==> src/rtl/updown_mod_counter_if.sv <==
// Control and status bundle for updown_mod_counter.
// master: drives en/mode/load/load_val/clr_flags, observes count and status.
// slave: the counter side of the same bundle.
interface updown_mod_counter_if #(
    parameter int WIDTH = 10
);
    logic             en;
    logic             mode;
    logic             load;
    logic [WIDTH-1:0] load_val;
    logic             clr_flags;
    logic [WIDTH-1:0] count;
    logic             tc;
    logic             at_max;
    logic             at_min;
    logic             ovf;
    logic             unf;

    modport master (
        output en, mode, load, load_val, clr_flags,
        input  count, tc, at_max, at_min, ovf, unf
    );

    modport slave (
        input  en, mode, load, load_val, clr_flags,
        output count, tc, at_max, at_min, ovf, unf
    );
endinterface

==> src/rtl/updown_mod_counter.sv <==
// Modulo up/down counter over [MIN_VAL, MAX_VAL] stepping by STEP.
// Ports: clk, rst (async active-low), bus (slave side of the bundle):
//   en/mode/load/load_val/clr_flags in; count/tc/at_max/at_min/ovf/unf out.
module updown_mod_counter #(
    parameter int WIDTH    = 10,
    parameter int MIN_VAL  = 0,
    parameter int MAX_VAL  = 999,
    parameter int STEP     = 1,
    parameter int SATURATE = 0
) (
    input  logic                 clk,
    input  logic                 rst,
    updown_mod_counter_if.slave  bus
);
    localparam int XW = WIDTH + 1;

    localparam logic [WIDTH:0] MAX_X = XW'(MAX_VAL);
    localparam logic [WIDTH:0] MIN_X = XW'(MIN_VAL);
    localparam logic [WIDTH:0] STP_X = XW'(STEP);
    localparam logic [WIDTH:0] RNG_X = XW'(MAX_VAL - MIN_VAL + 1);
    // Compare against pre-shifted limits so neither side can wrap.
    localparam logic [WIDTH:0] UP_LIM = XW'(MAX_VAL - STEP);
    localparam logic [WIDTH:0] DN_LIM = XW'(MIN_VAL + STEP);

    localparam logic [WIDTH-1:0] MAX_W = WIDTH'(MAX_VAL);
    localparam logic [WIDTH-1:0] MIN_W = WIDTH'(MIN_VAL);

    logic [WIDTH-1:0] count_q;
    logic             tc_q;
    logic             ovf_q;
    logic             unf_q;

    logic [WIDTH:0] ext;
    logic [WIDTH:0] ld_ext;
    logic [WIDTH:0] ld_clamp;
    logic [WIDTH:0] up_next;
    logic [WIDTH:0] dn_next;
    logic [WIDTH:0] nxt_x;
    logic           up_x;
    logic           dn_x;
    logic           tc_d;
    logic           ovf_d;
    logic           unf_d;
    logic           unused_msb;

    always_comb begin
        ext    = {1'b0, count_q};
        ld_ext = {1'b0, bus.load_val};
        up_x   = ext > UP_LIM;
        dn_x   = ext < DN_LIM;

        if (ld_ext > MAX_X) begin
            ld_clamp = MAX_X;
        end else if (ld_ext < MIN_X) begin
            ld_clamp = MIN_X;
        end else begin
            ld_clamp = ld_ext;
        end

        if (!up_x) begin
            up_next = ext + STP_X;
        end else if (SATURATE != 0) begin
            up_next = MAX_X;
        end else begin
            up_next = ext + STP_X - RNG_X;
        end

        if (!dn_x) begin
            dn_next = ext - STP_X;
        end else if (SATURATE != 0) begin
            dn_next = MIN_X;
        end else begin
            dn_next = ext + RNG_X - STP_X;
        end
    end

    always_comb begin
        nxt_x = ext;
        tc_d  = 1'b0;
        // A crossing in the same cycle overrides clr_flags below.
        ovf_d = bus.clr_flags ? 1'b0 : ovf_q;
        unf_d = bus.clr_flags ? 1'b0 : unf_q;

        if (bus.load) begin
            nxt_x = ld_clamp;
        end else if (bus.en && !bus.mode) begin
            nxt_x = up_next;
            if (up_x) begin
                tc_d  = 1'b1;
                ovf_d = 1'b1;
            end
        end else if (bus.en) begin
            nxt_x = dn_next;
            if (dn_x) begin
                tc_d  = 1'b1;
                unf_d = 1'b1;
            end
        end
    end

    assign unused_msb = nxt_x[WIDTH];

    always_ff @(posedge clk or negedge rst) begin
        if (!rst) begin
            count_q <= MIN_W;
            tc_q    <= 1'b0;
            ovf_q   <= 1'b0;
            unf_q   <= 1'b0;
        end else begin
            count_q <= nxt_x[WIDTH-1:0];
            tc_q    <= tc_d;
            ovf_q   <= ovf_d;
            unf_q   <= unf_d;
        end
    end

    assign bus.count  = count_q;
    assign bus.tc     = tc_q;
    assign bus.ovf    = ovf_q;
    assign bus.unf    = unf_q;
    assign bus.at_max = count_q == MAX_W;
    assign bus.at_min = count_q == MIN_W;
endmodule

==> src/flat_wrapper.sv <==
// flat-port wrapper written by rule: the top's interface ports become plain ports
module updown_mod_counter_flat 
#(
    parameter int WIDTH    = 10,
    parameter int MIN_VAL  = 0,
    parameter int MAX_VAL  = 999,
    parameter int STEP     = 1,
    parameter int SATURATE = 0
)
  (clk, rst, bus_en, bus_mode, bus_load, bus_load_val, bus_clr_flags, bus_count, bus_tc, bus_at_max, bus_at_min, bus_ovf, bus_unf);
  updown_mod_counter_if #(.WIDTH(WIDTH)) bus_i ();
  input  logic clk;
  input  logic rst;
  input wire logic [$bits(bus_i.en)-1:0] bus_en;
  input wire logic [$bits(bus_i.mode)-1:0] bus_mode;
  input wire logic [$bits(bus_i.load)-1:0] bus_load;
  input wire logic [$bits(bus_i.load_val)-1:0] bus_load_val;
  input wire logic [$bits(bus_i.clr_flags)-1:0] bus_clr_flags;
  output wire logic [$bits(bus_i.count)-1:0] bus_count;
  output wire logic [$bits(bus_i.tc)-1:0] bus_tc;
  output wire logic [$bits(bus_i.at_max)-1:0] bus_at_max;
  output wire logic [$bits(bus_i.at_min)-1:0] bus_at_min;
  output wire logic [$bits(bus_i.ovf)-1:0] bus_ovf;
  output wire logic [$bits(bus_i.unf)-1:0] bus_unf;
  assign bus_i.en = bus_en;
  assign bus_i.mode = bus_mode;
  assign bus_i.load = bus_load;
  assign bus_i.load_val = bus_load_val;
  assign bus_i.clr_flags = bus_clr_flags;
  assign bus_count = bus_i.count;
  assign bus_tc = bus_i.tc;
  assign bus_at_max = bus_i.at_max;
  assign bus_at_min = bus_i.at_min;
  assign bus_ovf = bus_i.ovf;
  assign bus_unf = bus_i.unf;
  updown_mod_counter #(.WIDTH(WIDTH), .MIN_VAL(MIN_VAL), .MAX_VAL(MAX_VAL), .STEP(STEP), .SATURATE(SATURATE)) u_core (.clk(clk), .rst(rst), .bus(bus_i));
endmodule
==> config.mk <==
export PLATFORM = asap7
export DESIGN_NAME = updown_mod_counter_flat
export DESIGN_NICKNAME = d
export VERILOG_FILES = /design/src/rtl/updown_mod_counter_if.sv /design/src/rtl/updown_mod_counter.sv /design/src/flat_wrapper.sv
export SDC_FILE = /design/constraint.sdc
export NUM_CORES = 1
export LEC_CHECK = 0
export ABC_AREA = 1
export BUFFER_PORTS_ARGS = -buffer_cell BUFx2_ASAP7_75t_R
export CORE_MARGIN = 1
export CORE_UTILIZATION = 48
export CORNER = BC
export CTS_CLUSTER_SIZE = 25
export DETAILED_ROUTE_END_ITERATION = 8
export GPL_TIMING_DRIVEN = 1
export PLACE_DENSITY_LB_ADDON = 0.08
export REMOVE_ABC_BUFFERS = 1
export SETUP_SLACK_MARGIN = 50.0
export SYNTH_ARGS = -nofsm -noshare
export SYNTH_HDL_FRONTEND = slang
export SYNTH_SLANG_ARGS = --single-unit
==> constraint.sdc <==
# times in ps, capacitances in fF
create_clock -name clk -period 445 [get_ports clk]
set_input_delay 66.75 -clock clk [delete_from_list [all_inputs] [get_ports clk]]
set_output_delay 66.75 -clock clk [all_outputs]
set_load 2 [all_outputs]
After elaboration in Yosys (flattened, before gate mapping). Cells that the tools add are included. W data, S select, Z words.

Multiplexer cells: 20. Equal/unequal tests: 1. Add/subtract/negate cells: 5. Order comparisons: 3. Reduce and logical (&&, ||, !) cells: 4.

Operators by type and width (number): $mux W10 (6); $gt A10 B10 Y1 const B (2); $sub A10 B1 Y10 const B (2); $mux W1 (14); $add A10 B1 Y10 const B (1); $add A10 B10 Y10 const B (1); $eq A10 B10 Y1 const B (1); $logic_not A10 Y1 (1); $lt A10 B1 Y1 const B (1); $sub A10 B10 Y10 const B (1); $reduce_bool A3 Y1 (1); $logic_and A1 B1 Y1 (1); $logic_not A1 Y1 (1).

Flip-flop bits (word level): 13. Output and inout port bits: 15. Input bits: 16. Logic and storage cells: 37.

Depth between registers and ports, before layout. Gate-level depths: netlist (run 1).

Depth after elaboration: 6. Mapped depth: 9. Mapped depth without buffers: 8.

Worst setup path before layout (run 1). OpenSTA, ideal clock, no wires.

Kind: register to output. From: register u_core.count_q[1] (netlist: u_core.bus.count[1]). To: output bus_at_min. Data arrival time: 151.9 ps. Slack: 226.4 ps. Data required time: 378.2 ps. Cell stages (with the launch flop): 7. Path buffers: 0. Path through: DFFASRHQNx1 -> NAND2x2 -> NOR2x2 -> NAND2x2 -> NOR2x2 -> NAND3x2 -> INVx3.

Word-level cells in the longest chain between the ends: 1.

RTL lines: start, declared (line updown_mod_counter.sv:28) `logic [WIDTH-1:0] count_q;`; start signal, assigned (line updown_mod_counter.sv:110) `count_q <= nxt_x[WIDTH-1:0];`; $logic_not A10 Y1 (line updown_mod_counter.sv:122) `assign bus.at_min = count_q == MIN_W;`; end, declared (line flat_wrapper.sv:22) `output wire logic [$bits(bus_i.at_min)-1:0] bus_at_min;`.

No other way between the ends.

Final worst setup path (run 1).
From: register u_core.count_q[3] (netlist: u_core.bus.count[3]). To: output bus_at_min.

The elaborated chain is that of the path after synthesis.

==> results of run 1 <==
## kinds of logic after synthesis
family,count (synthesis),synth area share [%]
AO/OA/AOI/OAI,43,26.0
XOR/XNOR,7,5.67
buffers and inverters,31,9.06
flip-flops,13,24.9
other,1,0.221
AND/OR/NAND/NOR,63,34.1
## worst max-delay path, stage by stage, from the launching register on
cell and delay [ps]:
DFFASRHQNx1 65, NAND2x2 26, NOR2x2 17, NAND2x2 15
NOR2x2 14, NAND3x2 19, INVx3 7, BUFx2 16
## sequential cells by signal, indices dropped and copies added (netlist names)
signal            flops
u_core.bus.count     10
u_core.bus.unf        1
u_core.bus.ovf        1
u_core.bus.tc         1
## per-stage QoR
| step | hold slack (ps) | setup slack (ps) | std cells | cell area, um^2 |
|---|---|---|---|---|
| final | 36.1 | 166 | 245 | 23.8 |
| after global routing | 34.3 | 156 | 245 | 23.8 |
| after CTS | 35.5 | 165 | 245 | 23.8 |
| after detailed placement | 45.7 | 203 | 241 | 23.3 |
| after global placement | 45.5 | 206 | 241 | 23.3 |
| after floorplan | 48.5 | 226 | 165 | 19.8 |
## cell usage after synthesis (2+ instances only)
cell	n
NOR2x1	17
AOI22x1	9
AND2x2	8
AO21x1	6
NOR3x1	3
NAND2x1	17
NOR2x2	5
OAI21x1	13
XOR2x2	7
BUFx3	2
BUFx6f	2
OA21x2	2
INVx2	4
INVx1	20
DFFASRHQNx1	13
AOI21x1	8
NAND3x1	3
NAND2x2	5
INVx3	2
AND3x1	3
## worst max path at each step
| stage | start | to | slack, ps | cells past startpoint |
|---|---|---|---|---|
| after global placement | u_core.bus.count[3] | bus_at_min | 206 | 7 |
| final | u_core.bus.count[3] | bus_at_min | 166 | 7 |
| after floorplan | u_core.bus.count[1] | bus_at_min | 226 | 6 |
| after CTS | u_core.bus.count[3] | bus_at_min | 165 | 7 |
| after global routing | u_core.bus.count[3] | bus_at_min | 156 | 7 |
| after detailed placement | u_core.bus.count[3] | bus_at_min | 203 | 7 |
## power by group
group	switching [uW]	total, uW	internal (uW)
Sequential	10.6	48.9	38.2
Combinational	41.8	72.4	30.6
Clock	16.7	40.9	24.2
## layer usage
| layer | wire [um] | global-route usage [%] | vias to the layer above |
|---|---|---|---|
| M4 | 33 | 2.40 | 20 |
| M1 | - | - | 579 |
| M2 | 165 | 18.1 | 774 |
| M5 | 16 | 2.46 | 0 |
| M6 | 0 | 0 | 0 |
| M7 | 0 | 0 | - |
| M3 | 204 | 16.1 | 67 |
## area by class of cell
cell class,instances,share of cell area [%]
clock buffer,4,1.90
inverter,26,5.28
multi-input combinational,113,54.8
sequential,13,20.7
tap,46,5.65
tie,13,2.39
timing repair buffer,30,9.21
## cell usage in the layout, fill, tap and decap left out, types with 5 or more instances in the layout
cell	Yosys	routed
DFFASRHQNx1	13	13
NAND2x1	17	17
NAND2x2	5	5
AOI22x1	9	9
NOR2x2	5	5
INVx1	20	20
XOR2x2	7	7
AO21x1	6	6
NOR2x1	17	17
AOI21x1	8	8
TIEHIx1	1	13
AND2x2	8	8
BUFx2	1	33
OAI21x1	13	13
==> results.tsv, run 1 <==
metric	value	unit
crit path DAT	212	ps
via count	1440	
Synth Flop Type	DFFASRHQNx1	
Crit Path Category	flip-flop to output port	
GRT overflow	0	
setup tns final	0	ps
pwr dens	6820	mW/mm^2
number of remaining DRC errors	0	
area delta synth->final	20.0	%
CTS buffer count	3	
clock latency at the later pin of the worst-skew pair	32	ps
post-synthesis cell count	158	
total of max-cap violations	0	
R2R Setup Slk	249	ps
CTS tree	done	
RSZ-0062 raised after global routing	no	
Netlist cell types	29	
skew final	3.02	ps
Reg2Reg Depth	8	
die width	8.42	um
postcts setup bufs	0	
Yosys top cell area share	24.9	%
FF-to-FF Start	u_core.bus.count[3]	
yosys warns	1	
VDD IR max	2.78	mV
total power draw	162	uW
area of the multi-input gates	13.0	um^2
DP HPWL	336	um
# port buffers	30	
Placeable Area	39.6	um^2
Post-DRT Antenna Nets	0	
maximum clock insertion buffer count	2	
post_cts resized	0	
root buffer cell	BUFx2	
post-synthesis sequential area ratio	24.9	%
Via density	5.88	
DR WL/cell	1.71	um
final hold violation count	0	
Mapped Avg Cell Area	0.125	um^2
Final GP Congestion	0.515	
NumNets Final	216	
cts hold-fix bufs	0	
n_diodes	0	
CP required	378	ps
Slew HR	71.3	%
Initial Utilization	50.0	%
Worst-Margin Slew	91.7	ps
vias in the first global route	1456	
fill count	240	
clk slew on worst S/H paths	21	ps
Pleak	0.0124	uW
Final min period	279	ps
worst-path fanout max	6	
die height	8.42	um
share of cells above drive strength 1	35.2	%
H-tree depth	1	
Max Slew Vio Count	0	
pin count of the biggest net entering global routing	14	
# IOs	31	
Worst Setup End Kind	output port	
Rows	23	
1st-iter DRT viols	14	
CTS Sinks	13	
Startpoint Class	flip-flop	
worst min path class	input port to asynchronous set/reset pin	
Synth area leaders	DFFASRHQNx1 25%, OAI21x1 7.7%, NAND2x1 7.5%	
flip-flop and latch count after synthesis	13	
Final setup viols	0	
run status	complete, no violations	
Layout Utilization	60.0	%
register area	4.93	um^2
crit share post-route	62.7	%
die area	70.9	um^2
total track usage	8.00	%
Syn Std Cell Area	19.8	um^2
first-pass GRT wire length	681	um
first drt pass iteration count	4	
fmax	3580	MHz
worst r2r dst	u_core.bus.count[8]	
cell accounting for the most synthesized area	DFFASRHQNx1	
routed wire length	419	um
ys async rst share	100	%
(Power assumes the default switching activity.)
==> run 2: changes to the inputs <==
- clock period: 445 -> 280 ps (I/O delays scaled with it)
==> run 2 against run 1 <==
Global-route usage about the same; sequential cell count unchanged; critical endpoint unchanged; utilization grew 4.9 points; die area unchanged; register-to-register slack got worse by 160 ps.
==> results.tsv, run 2 (same netlist as run 1, synthesis figures left out) <==
metric	value	unit
pin count of the biggest net entering global routing	14	
worst min path class	input port to asynchronous set/reset pin	
total of max-cap violations	0	
dpl cell area	23.3	um^2
Initial Utilization	50.0	%
CTS buffer count	3	
share of cells above drive strength 1	41.3	%
die height	8.42	um
VDD IR max	4.02	mV
Startpoint Class	flip-flop	
clk slew on worst S/H paths	22	ps
FF-to-FF Start	u_core.bus.count[1]	
die area	70.9	um^2
worst r2r dst	u_core.bus.count[8]	
# IOs	31	
Final Cell Area	25.7	um^2
Post-DRT Antenna Nets	0	
die width	8.42	um
first drt pass iteration count	2	
CP required	238	ps
most frequent cells in the layout	32 x BUFx2, 20 x INVx1, 18 x BUFx3, 17 x NAND2x1, 17 x NOR2x1	
clock latency at the later pin of the worst-skew pair	33	ps
maximum clock insertion buffer count	2	
H-tree depth	1	
run status	complete, no violations	
fmax	4460	MHz
Placeable Area	39.6	um^2
worst-path fanout max	4	
skew final	3.13	ps
NumNets Final	235	
CTS Sinks	13	
R2R Setup Slk	87	ps
Final setup viols	0	
area delta synth->final	29.8	%
Rows	23	
Final min period	224	ps
crit share post-route	80.1	%
max reg flops	10	
1st-iter DRT viols	9	
DP HPWL	337	um
final hold violation count	0	
DR WL/cell	1.64	um
Final GP Congestion	0.515	
total track usage	7.99	%
vias in the first global route	1465	
Reg2Reg Depth	8	
via count	1559	
Crit Path Category	flip-flop to output port	
setup tns final	0	ps
routed wire length	434	um
Worst Setup End Kind	output port	
Worst-Margin Slew	91.8	ps
Pleak	0.0143	uW
CTS tree	done	
first-pass GRT wire length	690	um
# port buffers	30	
Max Slew Vio Count	0	
Via density	5.91	
number of remaining DRC errors	0	
Slew HR	71.3	%
crit path DAT	182	ps
pwr dens	10700	mW/mm^2
root buffer cell	BUFx2	
cts hold-fix bufs	0	
RSZ-0062 raised after global routing	yes	
n_diodes	0	
GRT overflow	0	
commonest non-fill, non-tap cell in the layout	BUFx2	
[run 2: critical path, stage by stage (launching register included)]
cell and delay, ps:
DFFASRHQNx1 54, NAND2x1 21, NOR2x2 12, NAND2x2 13, NOR2x2 11, NAND3x2 17, INVx3 7, BUFx6f 12
[run 2: how the worst max path moves through the flow]
stage | start | end | cells after the start
finish | u_core.bus.count[6] | bus_at_min | 7
global route | u_core.bus.count[6] | bus_at_min | 7
CTS | u_core.bus.count[6] | bus_at_min | 7
detailed placement | u_core.bus.count[3] | bus_at_min | 7
global placement | u_core.bus.count[3] | bus_at_min | 7
floorplan | u_core.bus.count[1] | bus_at_min | 6
[run 2: area by class of cell]
cell class / count / area [um^2]
inverter: 26 / 1.25
timing repair buffer: 49 / 3.98
fill: 228 / 13.9
multi-input combinational: 113 / 13.2
tie: 13 / 0.569
clock buffer: 4 / 0.452
sequential: 13 / 4.93
tap: 46 / 1.34
[run 2: metal layers]
layer	track usage [%]	routed length, um
M2	17.6	164
M3	16.4	216
M4	2.34	34
M5	2.65	19
M6	0	0
M7	0	0
[run 2: what timing repair did]
item                       in CTS  in global routing
resized for setup               2                  1
setup buffers                   9                 10
setup endpoints to repair       1                  2
pin swaps                       3                  2
[run 2: per-stage QoR]
stage / hold WS (ps) / instances / total power (uW) / setup WS [ps] / util, %
2_1_floorplan: 25.1 / 165 / 169 / 85.4 / -
3_3_place_gp: 45.5 / 241 / 193 / 66.2 / 58.9
3_5_place_dp: 46.1 / 241 / 194 / 62.8 / 58.9
4_1_cts: 10.8 / 254 / 266 / 45.9 / 62.2
5_1_grt: 9.42 / 264 / 285 / 49.9 / 64.9
6_report: 10.5 / 264 / 276 / 55.7 / 64.9
[run 2: where the power goes]
group,switching [uW],internal (uW)
sequential,8.79,60.7
combinational,79.0,62.1
clock,26.6,38.5
